===== config.mk =====
export PLATFORM = asap7
export DESIGN_NAME = out_port_mp
export DESIGN_NICKNAME = d
export VERILOG_FILES = /design/src/rtl/out_port_mp_pkg.sv /design/src/rtl/out_port_mp_timing.sv /design/src/rtl/out_port_mp.sv
export SDC_FILE = /design/constraint.sdc
export NUM_CORES = 1
export LEC_CHECK = 0
export ABC_AREA = 1
export BUFFER_PORTS_ARGS = -buffer_cell BUFx2_ASAP7_75t_R
export CORE_MARGIN = 2
export CORE_UTILIZATION = 43
export CORNER = TC
export CTS_CLUSTER_DIAMETER = 15
export DETAILED_ROUTE_END_ITERATION = 8
export PLACE_DENSITY_LB_ADDON = 0.2
export SETUP_SLACK_MARGIN = 50.0
export SLEW_MARGIN = 20
export SYNTH_ARGS = -nofsm -noshare
export SYNTH_HDL_FRONTEND = slang
export SYNTH_SLANG_ARGS = --single-unit

===== constraint.sdc =====
# times in ps, capacitances in fF
create_clock -name clk_i -period 550 [get_ports clk_i]
set_input_delay 82.5 -clock clk_i [delete_from_list [all_inputs] [get_ports clk_i]]
set_output_delay 82.5 -clock clk_i [all_outputs]
set_load 2 [all_outputs]

===== src/rtl/out_port_mp_pkg.sv =====
`default_nettype none
// ============================================================================
// Package : out_port_mp_pkg
// Brief   : FSM state type and PPC helpers shared by out_port_mp and its timing core.
// Rev     : 1.0
// ============================================================================
package out_port_mp_pkg;

   typedef enum logic [1:0] {
      ST_IDLE   = 2'd0,
      ST_VBLANK = 2'd1,
      ST_HBLANK = 2'd2,
      ST_ACTIVE = 2'd3
   } state_e;

   function automatic bit ppc_legal(input int ppc);
      return (ppc == 1) || (ppc == 2) || (ppc == 4);
   endfunction

   function automatic int ppc_log2(input int ppc);
      return (ppc >= 4) ? 2 : ((ppc >= 2) ? 1 : 0);
   endfunction

endpackage
`default_nettype wire


===== src/rtl/out_port_mp_timing.sv =====
`default_nettype none
// ============================================================================
// Module : out_port_mp_timing
// Brief  : Frame FSM with beat/line/blank counters and per-frame timing shadows.
// Rev    : 1.0
// ============================================================================
module out_port_mp_timing
   import out_port_mp_pkg::*;
#(
   parameter int PPC   = 1,
   parameter int CSIZE = 16
) (
   input  logic             clk_i,
   input  logic             rst_ni,
   input  logic             enable_i,
   input  logic [CSIZE-1:0] hactive_i,
   input  logic [CSIZE-1:0] vactive_i,
   input  logic [CSIZE-1:0] hblank_i,
   input  logic [CSIZE-1:0] vblank_i,
   input  logic             step_i,
   output logic             active_o,
   output logic             first_beat_o,
   output logic             last_beat_o,
   output logic             last_line_o
);

   localparam int               PPC_LOG2 = ppc_log2(PPC);
   localparam logic [CSIZE-1:0] C_ONE    = {{(CSIZE-1){1'b0}}, 1'b1};

   state_e           state_q,  state_d;
   logic [CSIZE-1:0] hlast_q,  hlast_d;
   logic [CSIZE-1:0] vlast_q,  vlast_d;
   logic [CSIZE-1:0] hblank_q, hblank_d;
   logic [CSIZE-1:0] vblank_q, vblank_d;
   logic [CSIZE-1:0] hcnt_q,   hcnt_d;
   logic [CSIZE-1:0] vcnt_q,   vcnt_d;
   logic [CSIZE-1:0] bcnt_q,   bcnt_d;

   logic [CSIZE-1:0] hbeats;
   logic             cfg_ok;
   logic             load_shadow;
   logic             hblank_done;
   logic             vblank_done;

   assign hbeats = hactive_i >> PPC_LOG2;
   assign cfg_ok = (hbeats != '0) && (vactive_i != '0);

   // One extra bit so an all-ones blank length cannot wrap; a zero length still spends one cycle
   assign hblank_done = ({1'b0, bcnt_q} + {1'b0, C_ONE}) >= {1'b0, hblank_q};
   assign vblank_done = ({1'b0, bcnt_q} + {1'b0, C_ONE}) >= {1'b0, vblank_q};

   always_ff @(posedge clk_i or negedge rst_ni) begin
      if (!rst_ni) begin
         state_q  <= ST_IDLE;
         hlast_q  <= '0;
         vlast_q  <= '0;
         hblank_q <= '0;
         vblank_q <= '0;
         hcnt_q   <= '0;
         vcnt_q   <= '0;
         bcnt_q   <= '0;
      end else begin
         state_q  <= state_d;
         hlast_q  <= hlast_d;
         vlast_q  <= vlast_d;
         hblank_q <= hblank_d;
         vblank_q <= vblank_d;
         hcnt_q   <= hcnt_d;
         vcnt_q   <= vcnt_d;
         bcnt_q   <= bcnt_d;
      end
   end

   always_comb begin
      state_d     = state_q;
      hlast_d     = hlast_q;
      vlast_d     = vlast_q;
      hblank_d    = hblank_q;
      vblank_d    = vblank_q;
      hcnt_d      = hcnt_q;
      vcnt_d      = vcnt_q;
      bcnt_d      = bcnt_q;
      load_shadow = 1'b0;

      case (state_q)
         ST_IDLE: begin
            if (enable_i && cfg_ok) begin
               state_d     = ST_VBLANK;
               load_shadow = 1'b1;
            end
         end
         ST_VBLANK: begin
            if (vblank_done) begin
               state_d = ST_ACTIVE;
               bcnt_d  = '0;
            end else begin
               bcnt_d  = bcnt_q + C_ONE;
            end
         end
         ST_HBLANK: begin
            if (hblank_done) begin
               state_d = ST_ACTIVE;
               bcnt_d  = '0;
               vcnt_d  = vcnt_q + C_ONE;
            end else begin
               bcnt_d  = bcnt_q + C_ONE;
            end
         end
         ST_ACTIVE: begin
            if (step_i) begin
               if (hcnt_q == hlast_q) begin
                  hcnt_d = '0;
                  if (vcnt_q == vlast_q) begin
                     vcnt_d = '0;
                     if (enable_i && cfg_ok) begin
                        state_d     = ST_VBLANK;
                        load_shadow = 1'b1;
                     end else begin
                        state_d     = ST_IDLE;
                     end
                  end else begin
                     state_d = ST_HBLANK;
                  end
               end else begin
                  hcnt_d = hcnt_q + C_ONE;
               end
            end
         end
         default: state_d = ST_IDLE;
      endcase

      // Timing ports are only honoured here, at a frame start
      if (load_shadow) begin
         hlast_d  = hbeats - C_ONE;
         vlast_d  = vactive_i - C_ONE;
         hblank_d = hblank_i;
         vblank_d = vblank_i;
         hcnt_d   = '0;
         vcnt_d   = '0;
         bcnt_d   = '0;
      end
   end

   always_comb begin
      active_o     = (state_q == ST_ACTIVE);
      last_beat_o  = (hcnt_q == hlast_q);
      last_line_o  = (vcnt_q == vlast_q);
      first_beat_o = (hcnt_q == '0) && (vcnt_q == '0);
   end

endmodule
`default_nettype wire


===== src/rtl/out_port_mp.sv =====
`default_nettype none
// ============================================================================
// Module : out_port_mp
// Brief  : Multi-pixel VDMA output port: show-ahead FIFO beats to AXI4-Stream video.
//          Define OUT_PORT_MP_UNDERFLOW_CNT_EN to build the saturating stall counter.
// Rev    : 1.0
// ============================================================================
module out_port_mp
   import out_port_mp_pkg::*;
#(
   parameter int DSIZE = 24,
   parameter int PPC   = 1,
   parameter int CSIZE = 16
) (
   input  logic                 clk_i,
   input  logic                 rst_ni,
   input  logic                 enable_i,
   input  logic [CSIZE-1:0]     hactive_i,
   input  logic [CSIZE-1:0]     vactive_i,
   input  logic [CSIZE-1:0]     hblank_i,
   input  logic [CSIZE-1:0]     vblank_i,
   input  logic                 fifo_empty_i,
   input  logic [DSIZE*PPC-1:0] in_data_i,
   output logic                 rd_en_o,
   output logic [DSIZE*PPC-1:0] axi_tdata_o,
   output logic                 axi_tvalid_o,
   input  logic                 axi_tready_i,
   output logic                 axi_tuser_o,
   output logic                 axi_tlast_o,
   output logic                 falign_o,
   output logic                 lalign_o,
   output logic                 ealign_o,
   output logic [CSIZE-1:0]     underflow_cnt_o
);

   if (!ppc_legal(PPC)) begin : g_ppc_illegal
      $error("out_port_mp: PPC must be 1, 2 or 4");
   end

   logic                 active;
   logic                 first_beat;
   logic                 last_beat;
   logic                 last_line;
   logic                 rd_en;

   logic [DSIZE*PPC-1:0] tdata_q,  tdata_d;
   logic                 tvalid_q, tvalid_d;
   logic                 tuser_q,  tuser_d;
   logic                 tlast_q,  tlast_d;

   out_port_mp_timing #(
      .PPC   (PPC),
      .CSIZE (CSIZE)
   ) u_timing (
      .clk_i        (clk_i),
      .rst_ni       (rst_ni),
      .enable_i     (enable_i),
      .hactive_i    (hactive_i),
      .vactive_i    (vactive_i),
      .hblank_i     (hblank_i),
      .vblank_i     (vblank_i),
      .step_i       (rd_en),
      .active_o     (active),
      .first_beat_o (first_beat),
      .last_beat_o  (last_beat),
      .last_line_o  (last_line)
   );

   // Pop only when the held beat is gone or leaving, so a stalled beat is never overwritten
   assign rd_en = active & ~fifo_empty_i & (~tvalid_q | axi_tready_i);

   always_comb begin
      tdata_d  = tdata_q;
      tuser_d  = tuser_q;
      tlast_d  = tlast_q;
      tvalid_d = tvalid_q;
      if (rd_en) begin
         tdata_d  = in_data_i;
         tuser_d  = first_beat;
         tlast_d  = last_beat;
         tvalid_d = 1'b1;
      end else if (tvalid_q && axi_tready_i) begin
         tvalid_d = 1'b0;
      end
   end

   always_ff @(posedge clk_i or negedge rst_ni) begin
      if (!rst_ni) begin
         tdata_q  <= '0;
         tvalid_q <= 1'b0;
         tuser_q  <= 1'b0;
         tlast_q  <= 1'b0;
      end else begin
         tdata_q  <= tdata_d;
         tvalid_q <= tvalid_d;
         tuser_q  <= tuser_d;
         tlast_q  <= tlast_d;
      end
   end

   assign rd_en_o      = rd_en;
   assign axi_tdata_o  = tdata_q;
   assign axi_tvalid_o = tvalid_q;
   assign axi_tuser_o  = tuser_q;
   assign axi_tlast_o  = tlast_q;
   assign falign_o     = rd_en & first_beat;
   assign lalign_o     = rd_en & last_beat;
   assign ealign_o     = rd_en & last_beat & last_line;

`ifdef OUT_PORT_MP_UNDERFLOW_CNT_EN
   logic             stall;
   logic [CSIZE-1:0] ucnt_q, ucnt_d;

   assign stall = active & fifo_empty_i & (~tvalid_q | axi_tready_i);

   always_comb begin
      ucnt_d = ucnt_q;
      if (stall && !(&ucnt_q)) begin
         ucnt_d = ucnt_q + {{(CSIZE-1){1'b0}}, 1'b1};
      end
   end

   always_ff @(posedge clk_i or negedge rst_ni) begin
      if (!rst_ni) begin
         ucnt_q <= '0;
      end else begin
         ucnt_q <= ucnt_d;
      end
   end

   assign underflow_cnt_o = ucnt_q;
`else
   assign underflow_cnt_o = '0;
`endif

endmodule
`default_nettype wire


; ---- Word level (Yosys, flattened, before mapping)
; Index checks and enable logic that the tools add are counted.
; W data, S select, Z words.
[word_totals]
regBits = 141
inputBits = 93
out_inout_bits = 47
wordCells = 88
[op_classes]
add_sub_neg = 6
magnitude_cmp = 2
eq_ne = 14
n_reduce_logical = 17
mux = 29
bitwise_logic = 8
[ops]
columns = cell, count
row1 = $mux W16, 12
row2 = $pmux W16 S2, 2
row3 = $add A16 B1 Y16 const B, 3
row4 = $ge A17 B16 Y1, 2
row5 = $eq A16 B16 Y1, 2
row6 = $logic_not A16 Y1, 2
row7 = $reduce_bool A16 Y1, 2
row8 = $sub A16 B1 Y16 const B, 2
row9 = $add A16 B1 Y17 const B, 1
row10 = $mux W2, 6
row11 = $ne A3 B1 Y1 const B, 4
row12 = $ne A2 B1 Y1 const B, 5
row13 = $reduce_and A5 Y1, 2
row14 = $pmux W2 S4, 1
row15 = $mux W1, 7
row16 = $reduce_bool A2 Y1, 3
row17 = $reduce_bool A3 Y1, 2
row18 = $and A1 B1 Y1, 5
row19 = $eq A2 B2 Y1 const B, 2
row20 = $logic_and A1 B1 Y1, 4
row21 = $eq A2 B1 Y1 const B, 1
row22 = $logic_not A2 Y1, 1
row23 = $not A1 Y1, 2
row24 = $pmux W1 S2, 1
row25 = other kinds (2), 2

; ---- Logic depth before layout (Yosys ltp)
; Gate-level depths: netlist of run 1.
[depth]
depth_word = 10
mapped_depth = 16

; ---- Hierarchy
; A second synthesis of run 1 with hierarchy kept.
[unflattened]
cells_unflattened = 1160
area_unflattened_um2 = 154.927
[modules_own_cells]
columns = module, seq_area_each_um2, area_each_um2, cells_per_inst, n_inst
row1 = out_port_mp_timing, 43.215, 128.771, 988, 1
row2 = out_port_mp, 10.235, 26.157, 172, 1

; ---- Worst setup path after synthesis of run 1
; OpenSTA, ideal clock, no wires.
[synth_timing]
kind = register to register
from = register u_timing.bcnt_q[2]
to = register u_timing.bcnt_q[7]
setup_slack_ps = 96.7
t_arrival_ps = 426.2
path_stages_with_launch = 15
n_path_buf = 1
setup_time_ps = 27.2
required_time_ps = 522.8
path_cell_list = DFFASRHQNx1 -> NOR2x1 -> NAND2x2 -> NOR2x2 -> NAND2x2 -> OAI21x1 -> NAND2x2 -> OAI22x1 -> NOR2x2 -> NAND2x2 -> NOR3x1 -> NOR2x1 -> OAI21x1 -> BUFx6f -> OAI21x1
[synth_via]
elab_chain_cells = 5
[synth_rtl]
columns = element, line
row1 = from (decl), out_port_mp_timing.sv:37  ; logic [CSIZE-1:0] bcnt_q, bcnt_d;
row2 = from (signal assigned), out_port_mp_timing.sv:70  ; bcnt_q <= bcnt_d;
row3 = $add A16 B1 Y17, "out_port_mp_timing.sv:49, out_port_mp_timing.sv:50"
row4 = "$ge A17 B16 Y1, on equally long branches", "out_port_mp_timing.sv:49, out_port_mp_timing.sv:50"
row5 = "$mux W16, on equally long branches", "out_port_mp_timing.sv:101, out_port_mp_timing.sv:93"
row6 = $pmux W16 S2 *, out_port_mp_timing.sv:85  ; case (state_q)
row7 = $mux W16 *, out_port_mp_timing.sv:133  ; if (load_shadow) begin
; Mark *: on every way between the ends. The rest lies on a longest branch, timed or not.
; A chain may end at the register's enable or synchronous reset.

; ---- Worst setup path in the final report of run 1
[layout_timing]
from = register u_timing.state_q[0]
to = output port falign_o
[layout_via]
elab_chain_cells = 4
[layout_rtl]
columns = element, line
row1 = from (decl), out_port_mp_timing.sv:30  ; state_e state_q, state_d;
row2 = from (signal assigned), out_port_mp_timing.sv:63  ; state_q <= state_d;
row3 = $eq A2 B2 Y1, out_port_mp_timing.sv:145  ; active_o = (state_q == ST_ACTIVE);
row4 = $and A1 B1 Y1 (2 in series), out_port_mp.sv:70  ; assign rd_en = active & ~fifo_empty_i & (~tvalid_q | axi_tready_i);
row5 = $and A1 B1 Y1, out_port_mp.sv:106  ; assign falign_o = rd_en & first_beat;
row6 = to (decl), out_port_mp.sv:30  ; output logic falign_o,
; No other way between the ends.

==> results of run 1 <==
-- stage by stage --
step | power, µW | utilization, % | setup slack [ps]
2_1_floorplan | 1370 | - | 96.7
3_3_place_gp | 1490 | 49.4 | 45.3
3_5_place_dp | 1500 | 49.4 | 37.3
4_1_cts | 1820 | 51.3 | 47.2
5_1_grt | 1890 | 51.6 | 53.2
6_report | 1820 | 51.6 | 72.6
-- worst min-delay path by stage --
| stage | depth (start not counted) | to | slack [ps] |
|---|---|---|---|
| after floorplan | 1 | u_timing.vlast_q[2]$_DFFE_PN0P_ | 57 |
| after global placement | 1 | u_timing.vlast_q[8]$_DFFE_PN0P_ | 58 |
| after detailed placement | 1 | u_timing.vlast_q[8]$_DFFE_PN0P_ | 59 |
| after CTS | 2 | axi_tvalid_o$_DFFE_PN0P_ | 4 |
| after global routing | 2 | axi_tvalid_o$_DFFE_PN0P_ | 2 |
| final | 2 | axi_tvalid_o$_DFFE_PN0P_ | 9 |
-- cell families (layout without fill, tap and decap cells) --
family / after synthesis / after routing / share of synthesized area, %
xor+xnor: 78 / 78 / 8.81
flops: 141 / 141 / 37.6
buf+inv: 184 / 313 / 6.95
simple gates: 393 / 393 / 26.9
compound gates: 265 / 265 / 19.5
other cells: 2 / 157 / 0.0615
fa+ha+maj: 2 / 2 / 0.185
-- power breakdown --
group          internal (µW)  switching, µW  total, µW
Clock                    177            125        303
Sequential               450            126        576
Combinational            442            494        937
Total                   1070            746       1820
-- layout by cell type, fill, tap and decap left out, types with 6 or more instances in the layout --
cell / Yosys / layout
BUFx6f_ASAP7_75t_R: 2 / 6
NOR2x1_ASAP7_75t_R: 141 / 138
DFFASRHQNx1_ASAP7_75t_R: 141 / 141
INVx1_ASAP7_75t_R: 131 / 130
OAI21x1_ASAP7_75t_R: 95 / 95
BUFx10_ASAP7_75t_R: 0 / 20
OR3x1_ASAP7_75t_R: 29 / 29
OA21x2_ASAP7_75t_R: 10 / 10
AND2x2_ASAP7_75t_R: 40 / 40
NAND2x1_ASAP7_75t_R: 102 / 101
NAND3x1_ASAP7_75t_R: 15 / 15
XNOR2x2_ASAP7_75t_R: 32 / 32
NAND2x2_ASAP7_75t_R: 9 / 10
OR2x2_ASAP7_75t_R: 6 / 6
AO21x1_ASAP7_75t_R: 110 / 110
XOR2x2_ASAP7_75t_R: 45 / 45
AND3x1_ASAP7_75t_R: 10 / 10
NOR2x2_ASAP7_75t_R: 5 / 8
AOI21x1_ASAP7_75t_R: 44 / 44
AND4x1_ASAP7_75t_R: 6 / 6
TIEHIx1_ASAP7_75t_R: 1 / 141
NOR3x1_ASAP7_75t_R: 19 / 19
TIELOx1_ASAP7_75t_R: 1 / 16
BUFx3_ASAP7_75t_R: 1 / 19
BUFx2_ASAP7_75t_R: 47 / 124
AND5x1_ASAP7_75t_R: 6 / 6
-- state kept, by name, summed over array words and instances (netlist names) --
signal and flops:
axi_tdata_o 24, u_timing.bcnt_q 16, u_timing.hblank_q 16, u_timing.hcnt_q 16
u_timing.hlast_q 16, u_timing.vblank_q 16, u_timing.vcnt_q 16, u_timing.vlast_q 16
u_timing.state_q 2, axi_tlast_o 1, axi_tuser_o 1, axi_tvalid_o 1
-- timing repair --
item                                    CTS  global route
setup buffers                             5             8
endpoints found under the setup margin   14            41
pin swaps                                 1             3
cloned                                    0             0
gates resized for setup                   6             8
-- worst max-delay path: stages, from the launching register on --
cell,delay [ps]
DFFASRHQNx1_ASAP7_75t_R,72
NOR2x1_ASAP7_75t_R,23
INVx2_ASAP7_75t_R,16
OR3x1_ASAP7_75t_R,36
BUFx10_ASAP7_75t_R,34
INVx1_ASAP7_75t_R,17
BUFx6f_ASAP7_75t_R,30
AND5x1_ASAP7_75t_R,47
BUFx2_ASAP7_75t_R,25
-- final cells by class --
class / instances / area [µm²] / share of cell area [%]
clock buffer: 25 / 4.65 / 2.80
clock inverter: 7 / 0.598 / 0.359
inverter: 131 / 5.74 / 3.45
multi-input combinational: 738 / 79.0 / 47.5
sequential: 141 / 53.5 / 32.1
tap: 132 / 3.85 / 2.31
tie: 157 / 6.87 / 4.13
timing repair buffer: 150 / 12.2 / 7.32
-- routing by layer --
layer / part of all wire [%] / up-vias
M7: 0 / -
M6: 0 / 0
M5: 4.0 / 0
M4: 7.3 / 110
M3: 47 / 376
M2: 41 / 5298
M1: - / 3790
==> flow_summary.toml, run 1 <==
[status]
status = "completed"

[pwr]
pwr_density_cell_nw_per_um2 = 10900
worst_ir_drop_vdd_uv = 2600
p_leak_uw = 0.117

[route]
route.final.wire_length_um = 2890
routed_wire_length_per_instance_um = 1.95
drt_first_pass_iters = 4
wl_m2_um = 1200
remaining_drc_errors = 0
route.vias.total = 9574
drt_iter0_markers = 222
ant_nets = 0
detail_route.vias_per_cell = 6.46
m4RoutedLength_um = 210
m3_wl_um = 1360

[cts]
worst_setup_hold_path_clk_slew_ps = 17
clkLatencyLatePin_ps = 88
postCtsHoldBufs = 0
cts.sinks = 141
clock_tree.htree_level_count = 4
bufs_on_longest_clock_path = 2
cts_tree = "built"
clockRootBuffer = "BUFx4_ASAP7_75t_R"
numCtsBuffers = 17

[die]
die_h_um = 22.2
io-pin-count = 140
initial_core_util_pct = 44.1
die_area_um2 = 492
core_um2 = 322
floorplan.die.width_um = 22.2
fp-row-count = 66

[logic_synthesis]
yosys_warnings = 1
yosysSeqAreaShare_pct = 37.6
synth_top_cells_by_area = "DFFASRHQNx1_ASAP7_75t_R 38%, NOR2x1_ASAP7_75t_R 8.7%, OAI21x1_ASAP7_75t_R 7.8%"
ys_async_sr_fraction_pct = 100
synthTopCellsByCount = "141 x DFFASRHQNx1_ASAP7_75t_R, 141 x NOR2x1_ASAP7_75t_R, 131 x INVx1_ASAP7_75t_R"
syn_avg_cell_area_um2 = 0.133
flop_and_latch_count_out_of_synthesis = 141
syn-cell-area_um2 = 142
synth.largest_area_cell = "DFFASRHQNx1_ASAP7_75t_R"
primary_flip_flop_cell_chosen_by_synthesis_mapping = "DFFASRHQNx1_ASAP7_75t_R"
synth_top_area_share_pct = 37.6
yosys.cell_types.count = 33
syn_inst = 1065

[critical_path]
timing.rr.start = "u_timing.hcnt_q[8]$_DFFE_PN0P_"
setup.reg_to_reg.worst_slack_ps = 77
worst_ep_arrival_time_ps = 395
timing.reg2reg.worst_path_depth = 11
critPathLaunch = "u_timing.state_q[0]$_DFFE_PN0P_"
critPathLaunchType = "flip-flop"
reg2reg_to = "u_timing.hcnt_q[1]$_DFFE_PN0P_"
worst_setup_path_endpoint = "falign_o"
timing.critical_path.to_type = "output port"
required_time_of_the_worst_setup_path_ps = 468
critical_path_peak_fanout = 38
critPathKind = "reg2out"

[final_layout]
final_layout_size_suffix_gt1_share_pct = 25.1
antennaDiodeCount = 0
flow.area_growth_from_synthesis_pct = 17.0
finish.cell_count_without_fillers = 1481
final_area_um2 = 166
filler_cell_count = 1751
design.final.nets = 1429

[worst_hold_path]
worst_hold_check_path_type = "in2reg"
hold_path.startpoint = "axi_tready_i"

[global_route]
gr-usage-m3_pct = 13.8
grt.m4_usage_pct = 2.35
grt_first_pass_wirelength_um = 4610
global_route.overflow_total = 0
first_global_vias = 8784
grt_max_degree = 77
use_m2_pct = 17.3
grt_usage_pct = 7.30
grt.busiest_layer = "M2"

[timing]
min_period_over_period_pct = 86.8
normalized_max_slew_margin_pct = 31.9
worst_slack_on_hold_paths_ps = 8.99
timing.final.setup_violations = 0
setup_repair_after_global_routing_missed_its_margin = "no"
max_clock_freq_mhz = 2090
worst_slew_pin_slew_ps = 218
final.min_clock_period_ps = 477
setup_tns_ps = 0
clock_skew_ps = 8.38
maxSlewViolCount = 0
final_hold_viol_count = 0

[place]
post-place-cells = 1436
place_area_um2 = 159
routability_driven_placement_congestion_ratio = 0.549
place.port_buffers = 123
dpl.hpwl_um = 2230

[job]
cap_viol_max_count = 0
Note: power is estimated with default switching activity, not from simulation.
==> run 2: changes to the inputs <==
--- a/config.mk
+++ b/config.mk
@@ -12,6 +12,7 @@
 export CORNER = TC
 export CTS_CLUSTER_DIAMETER = 15
 export DETAILED_ROUTE_END_ITERATION = 8
+export GPL_TIMING_DRIVEN = 0
 export PLACE_DENSITY_LB_ADDON = 0.2
 export SETUP_SLACK_MARGIN = 50.0
 export SLEW_MARGIN = 20
==> run 2 against run 1 <==
Net effect: setup slack worse by 9.2 ps; combinational power up 1%; global-route usage up 0.30 points; first-iteration DRC count down 34%; critical path type unchanged.
==> flow_summary.toml, run 2 (synthesis gave the netlist of run 1 again) <==
[status]
status = "completed"

[timing]
maxSlewViolCount = 0
setup_repair_after_global_routing_missed_its_margin = "yes"
setup_ws_ps = 63.4
min_period_over_period_pct = 88.5
max_clock_freq_mhz = 2060
setup_tns_ps = 0
worst_slew_pin_slew_ps = 107
final_hold_viol_count = 0
normalized_max_slew_margin_pct = 66.7
timing.final.setup_violations = 0
clock_skew_ps = 5.96
final.min_clock_period_ps = 487
worst_slack_on_hold_paths_ps = 4.95

[final_layout]
flow.area_growth_from_synthesis_pct = 18.9
antennaDiodeCount = 0
commonest_non_fill_non_tap_cells_in_the_layout = "171 x BUFx2_ASAP7_75t_R, 141 x DFFASRHQNx1_ASAP7_75t_R, 141 x TIEHIx1_ASAP7_75t_R"
final_layout_size_suffix_gt1_share_pct = 27.0
design.final.nets = 1467
largest_register_ff_count = 24
finish.cell_count_without_fillers = 1519
most_common_cell_after_layout_fill_and_taps_aside = "BUFx2_ASAP7_75t_R"
filler_cell_count = 1773

[route]
ant_nets = 0
detail_route.vias_per_cell = 6.53
route.vias.total = 9920
routed_wire_length_per_instance_um = 2.01
route.final.wire_length_um = 3050
remaining_drc_errors = 0
drt_iter0_markers = 147
drt_first_pass_iters = 4

[die]
fp-row-count = 66
die_h_um = 22.2
floorplan.die.width_um = 22.2
initial_core_util_pct = 44.1
io-pin-count = 140
core_um2 = 322
die_area_um2 = 492

[cts]
worst_setup_hold_path_clk_slew_ps = 16
clock_tree.htree_level_count = 4
clkLatencyLatePin_ps = 86
clockRootBuffer = "BUFx4_ASAP7_75t_R"
postCtsHoldBufs = 0
numCtsBuffers = 17
cts_tree = "built"
cts.sinks = 141
bufs_on_longest_clock_path = 2

[critical_path]
setup.reg_to_reg.worst_slack_ps = 65
critPathKind = "reg2out"
required_time_of_the_worst_setup_path_ps = 468
timing.rr.start = "u_timing.hcnt_q[11]$_DFFE_PN0P_"
reg2reg_to = "u_timing.vlast_q[10]$_DFFE_PN0P_"
timing.critical_path.to_type = "output port"
timing.reg2reg.worst_path_depth = 12
worst_ep_arrival_time_ps = 404
critPathLaunch = "u_timing.state_q[1]$_DFFE_PN0P_"
critPathLaunchType = "flip-flop"
worst_setup_path_endpoint = "falign_o"
critical_path_peak_fanout = 10

[global_route]
grt_first_pass_wirelength_um = 4750
grt_max_degree = 53
global_route.overflow_total = 0
first_global_vias = 9037
grt_usage_pct = 7.60

[place]
routability_driven_placement_congestion_ratio = 0.563
post-place-cells = 1477
preCtsSetupSlack_ps = 30.3
dpl.hpwl_um = 2440
place.port_buffers = 123

[pwr]
worst_ir_drop_vdd_uv = 2710
power.share.clock_pct = 16.5
post-layout-total-power_uw = 1820
power_switching_uw = 750
pwr_density_cell_nw_per_um2 = 10800
share_seq_of_total_power_pct = 31.4
power.share.switching_pct = 41.2
share_comb_of_total_power_pct = 52.1
power.internal_uw = 1070
p_leak_uw = 0.121

[job]
cap_viol_max_count = 0

[worst_hold_path]
worst_hold_check_path_type = "in2async"
-- run 2: cell count changes in the layout (fill, tap and decap cells not counted), moves of 2 or more --
cell,change
BUFx3_ASAP7_75t_R,-8
INVx5_ASAP7_75t_R,-2
BUFx2_ASAP7_75t_R,+47
BUFx4f_ASAP7_75t_R,+3
BUFx6f_ASAP7_75t_R,-4
INVx4_ASAP7_75t_R,+3
-- run 2: per-layer routing --
| metal | up-vias | global-route usage (%) | wire, µm | share of wire, % |
|---|---|---|---|---|
| M5 | 2 | 2.66 | 138 | 4.5 |
| M2 | 5460 | 17.6 | 1220 | 40 |
| M3 | 474 | 14.6 | 1430 | 47 |
| M4 | 119 | 2.46 | 259 | 8.5 |
| M6 | 0 | 0 | 0 | 0 |
| M7 | - | 0 | 0 | 0 |
| M1 | 3865 | - | - | - |
-- run 2: cell type report --
cell class | count | area [µm²] | share of cell area, %
multi-input combinational | 738 | 78.9 | 46.7
timing repair buffer | 135 | 10.8 | 6.37
tap | 132 | 3.85 | 2.28
clock buffer | 25 | 4.68 | 2.77
tie | 157 | 6.87 | 4.06
buffer | 53 | 4.16 | 2.46
clock inverter | 7 | 0.583 | 0.345
inverter | 131 | 5.76 | 3.41
sequential | 141 | 53.5 | 31.6
-- run 2: stage by stage --
| stage | area [µm²] | util, % |
|---|---|---|
| after floorplan | 149 | - |
| after global placement | 162 | 50.2 |
| after detailed placement | 163 | 50.5 |
| after CTS | 168 | 52.2 |
| after global routing | 169 | 52.4 |
| final | 169 | 52.4 |
-- run 2: power groups by stage --
stage               clock network [µW]  logic, µW  registers (µW)
CTS                                307        943             574
global route                       315       1000             581
floorplan                            0        807             558
finish                             301        948             572
global placement                     0        928             579
detailed placement                   0        938             579
-- run 2: worst min path at each step --
stage / to / from / slack, ps / cells past startpoint
floorplan: u_timing.vlast_q[2]$_DFFE_PN0P_ / u_timing.vlast_q[2]$_DFFE_PN0P_ / 57 / 1
global placement: u_timing.hlast_q[4]$_DFFE_PN0P_ / u_timing.hlast_q[4]$_DFFE_PN0P_ / 58 / 1
detailed placement: u_timing.vlast_q[6]$_DFFE_PN0P_ / u_timing.vlast_q[6]$_DFFE_PN0P_ / 59 / 1
CTS: axi_tvalid_o$_DFFE_PN0P_ / axi_tready_i / 4 / 2
global route: axi_tvalid_o$_DFFE_PN0P_ / axi_tready_i / 2 / 2
finish: u_timing.hlast_q[6]$_DFFE_PN0P_ / rst_ni / 5 / 1
-- run 2: what timing repair did --
item / 4_1_cts / 5_1_grt
setup endpoints to repair: 12 / 41
gates resized for setup: 3 / 2
pin swaps: 1 / 3
hold endpoints to repair: 0 / 0
gates cloned: 0 / 0
setup buffers: 2 / 8
-- run 2: worst max-delay path: stages, from the launching register on --
cell and delay (ps):
DFFASRHQNx1_ASAP7_75t_R 73, NOR2x2_ASAP7_75t_R 30, INVx1_ASAP7_75t_R 28, OR3x1_ASAP7_75t_R 43, BUFx2_ASAP7_75t_R 38, INVx3_ASAP7_75t_R 26
AND5x1_ASAP7_75t_R 47, BUFx2_ASAP7_75t_R 25
==> run 3: changes to the inputs <==
==> constraint.sdc (replaced) <==
# times in ps, capacitances in fF
create_clock -name clk_i -period 530 [get_ports clk_i]
set_input_delay 79.5 -clock clk_i [delete_from_list [all_inputs] [get_ports clk_i]]
set_output_delay 79.5 -clock clk_i [all_outputs]
set_load 2 [all_outputs]
==> run 3 against run 2 <==
Net effect: wire length grew 0.69%; critical path type unchanged; first-iteration DRC count grew 5.4%; count of clock-buffer cells in the layout is the same; sequential share of layout area shrank 0.25 points; critical endpoint unchanged; worst hold slack lost 2.1 ps.
==> flow_summary.toml, run 3 (synthesis gave the netlist of run 1 again) <==
[critical_path]
crit_chain = "NOR2x2 > INVx2 > OR3x1 > BUFx3 > INVx3 > AND5x1 > BUFx2"
critPathLaunchType = "flip-flop"
timing.rr.start = "u_timing.bcnt_q[0]$_DFFE_PN0P_"
worst_ep_arrival_time_ps = 386
timing.reg2reg.worst_path_depth = 15
timing.critical_path.slowest_cell_delay_ps = 71
setup.reg_to_reg.worst_slack_ps = 68
required_time_of_the_worst_setup_path_ps = 451
timing.critical_path.to_type = "output port"
critPathLaunch = "u_timing.state_q[1]$_DFFE_PN0P_"
critPathKind = "reg2out"
critical_path_buf_inv_count = 4
cp.depth = 7
worst_setup_path_endpoint = "falign_o"
reg2reg_to = "u_timing.vcnt_q[4]$_DFFE_PN0P_"
cpLargestDelayFamily = "simple AND/OR/NAND/NOR gates"
critical_path_peak_fanout = 10
cpMaxStageDelayCell = "DFFASRHQNx1_ASAP7_75t_R"

[final_layout]
layout.area.seq_um2 = 53.5
filler_cell_count = 1787
flow.area_growth_from_synthesis_pct = 19.8
multi_input_comb_area_um2 = 79.3
commonest_non_fill_non_tap_cells_in_the_layout = "170 x BUFx2_ASAP7_75t_R, 141 x DFFASRHQNx1_ASAP7_75t_R, 141 x TIEHIx1_ASAP7_75t_R"
most_common_cell_after_layout_fill_and_taps_aside = "BUFx2_ASAP7_75t_R"
largest_register_ff_count = 24
antennaDiodeCount = 0
finish.cell_count_without_fillers = 1529
final_layout_size_suffix_gt1_share_pct = 28.1
fin_util_pct = 52.8
design.final.nets = 1477

[route]
drt_first_pass_iters = 4
m4RoutedLength_um = 252
remaining_drc_errors = 0
route.final.wire_length_um = 3070
ant_nets = 0
m3_wl_um = 1440
drt_iter0_markers = 155
routed_wire_length_per_instance_um = 2.01
route.vias.total = 9972
detail_route.vias_per_cell = 6.52
wl_m2_um = 1240

[global_route]
grt_max_degree = 53
global_route.overflow_total = 0
first_global_vias = 9074
grt_first_pass_wirelength_um = 4760
grt_usage_pct = 7.63

[place]
dpl.hpwl_um = 2440
routability_driven_placement_congestion_ratio = 0.563
place.port_buffers = 123
post-place-cells = 1477

[cts]
worst_setup_hold_path_clk_slew_ps = 16
cts_tree = "built"
clkLatencyLatePin_ps = 86
cts.sinks = 141
clock_tree.htree_level_count = 4
numCtsBuffers = 17
bufs_on_longest_clock_path = 2
clockRootBuffer = "BUFx4_ASAP7_75t_R"

[worst_hold_path]
worst_hold_check_path_type = "in2async"

[timing]
normalized_max_slew_margin_pct = 66.7
setup_repair_after_global_routing_missed_its_margin = "yes"
maxSlewViolCount = 0
worst_slew_pin_slew_ps = 106
min_period_over_period_pct = 87.9
clock_skew_ps = 5.82
max_clock_freq_mhz = 2150
setup_tns_ps = 0
final_hold_viol_count = 0
timing.final.setup_violations = 0
final.min_clock_period_ps = 466

[die]
fp-row-count = 66
core_um2 = 322
die_area_um2 = 492
io-pin-count = 140
initial_core_util_pct = 44.1
floorplan.die.width_um = 22.2
die_h_um = 22.2

[pwr]
p_leak_uw = 0.123
pwr_density_cell_nw_per_um2 = 11200
worst_ir_drop_vdd_uv = 2840
post-layout-total-power_uw = 1910

[job]
cap_viol_max_count = 0

[status]
status = "completed"
## run 3: cell types whose count changed in the layout (fill, tap and decap cells not counted), sizes merged
cell / change
BUF: +10
## run 3: report_power, final
part           switching (µW)  internal, µW  total (µW)
registers                 123           467         590
clock network             127           185         313
logic                     536           471        1010
total                     786          1120        1910
## run 3: through the flow
| stage | worst slack, ps | hold WS (ps) | area, µm² |
|---|---|---|---|
| 3_3_place_gp | 15.3 | 58.4 | 162 |
| 6_report | 64.2 | 2.85 | 170 |
| 3_5_place_dp | 13.3 | 58.9 | 163 |
| 4_1_cts | 40.8 | 0.575 | 169 |
| 2_1_floorplan | 76.7 | 56.6 | 149 |
| 5_1_grt | 43.4 | 0.643 | 170 |
## run 3: layout make-up
cell class / instances / area share (%)
multi-input cells: 738 / 46.6
flip-flops and latches: 141 / 31.4
repair buffers: 145 / 6.82
tie cells: 157 / 4.03
inverters: 131 / 3.41
clock buffers: 25 / 2.75
plain buffers: 53 / 2.46
well taps: 132 / 2.26
clock inverters: 7 / 0.342
## run 3: worst min path at each step
stage	from	endpoint	slack, ps	cells after the start
floorplan	u_timing.vlast_q[2]$_DFFE_PN0P_	u_timing.vlast_q[2]$_DFFE_PN0P_	57	1
global placement	u_timing.hlast_q[4]$_DFFE_PN0P_	u_timing.hlast_q[4]$_DFFE_PN0P_	58	1
detailed placement	u_timing.vlast_q[6]$_DFFE_PN0P_	u_timing.vlast_q[6]$_DFFE_PN0P_	59	1
CTS	axi_tready_i	axi_tvalid_o$_DFFE_PN0P_	0.6	2
global route	rst_ni	u_timing.hlast_q[6]$_DFFE_PN0P_	0.6	1
finish	rst_ni	u_timing.hlast_q[6]$_DFFE_PN0P_	3	1
## run 3: what timing repair did
action / in CTS / in global routing
setup buffers: 7 / 12
hold endpoints to repair: 0 / 1
hold buffers: 0 / 1
setup endpoints to repair: 39 / 78
gates resized for setup: 4 / 11
pin swaps: 3 / 4
## run 3: layer usage
metal  vias to the layer above  track usage, %
M7                           -               0
M6                           0               0
M5                           2            2.66
M4                         118            2.52
M3                         477            14.6
M2                        5490            17.6
M1                        3885               -
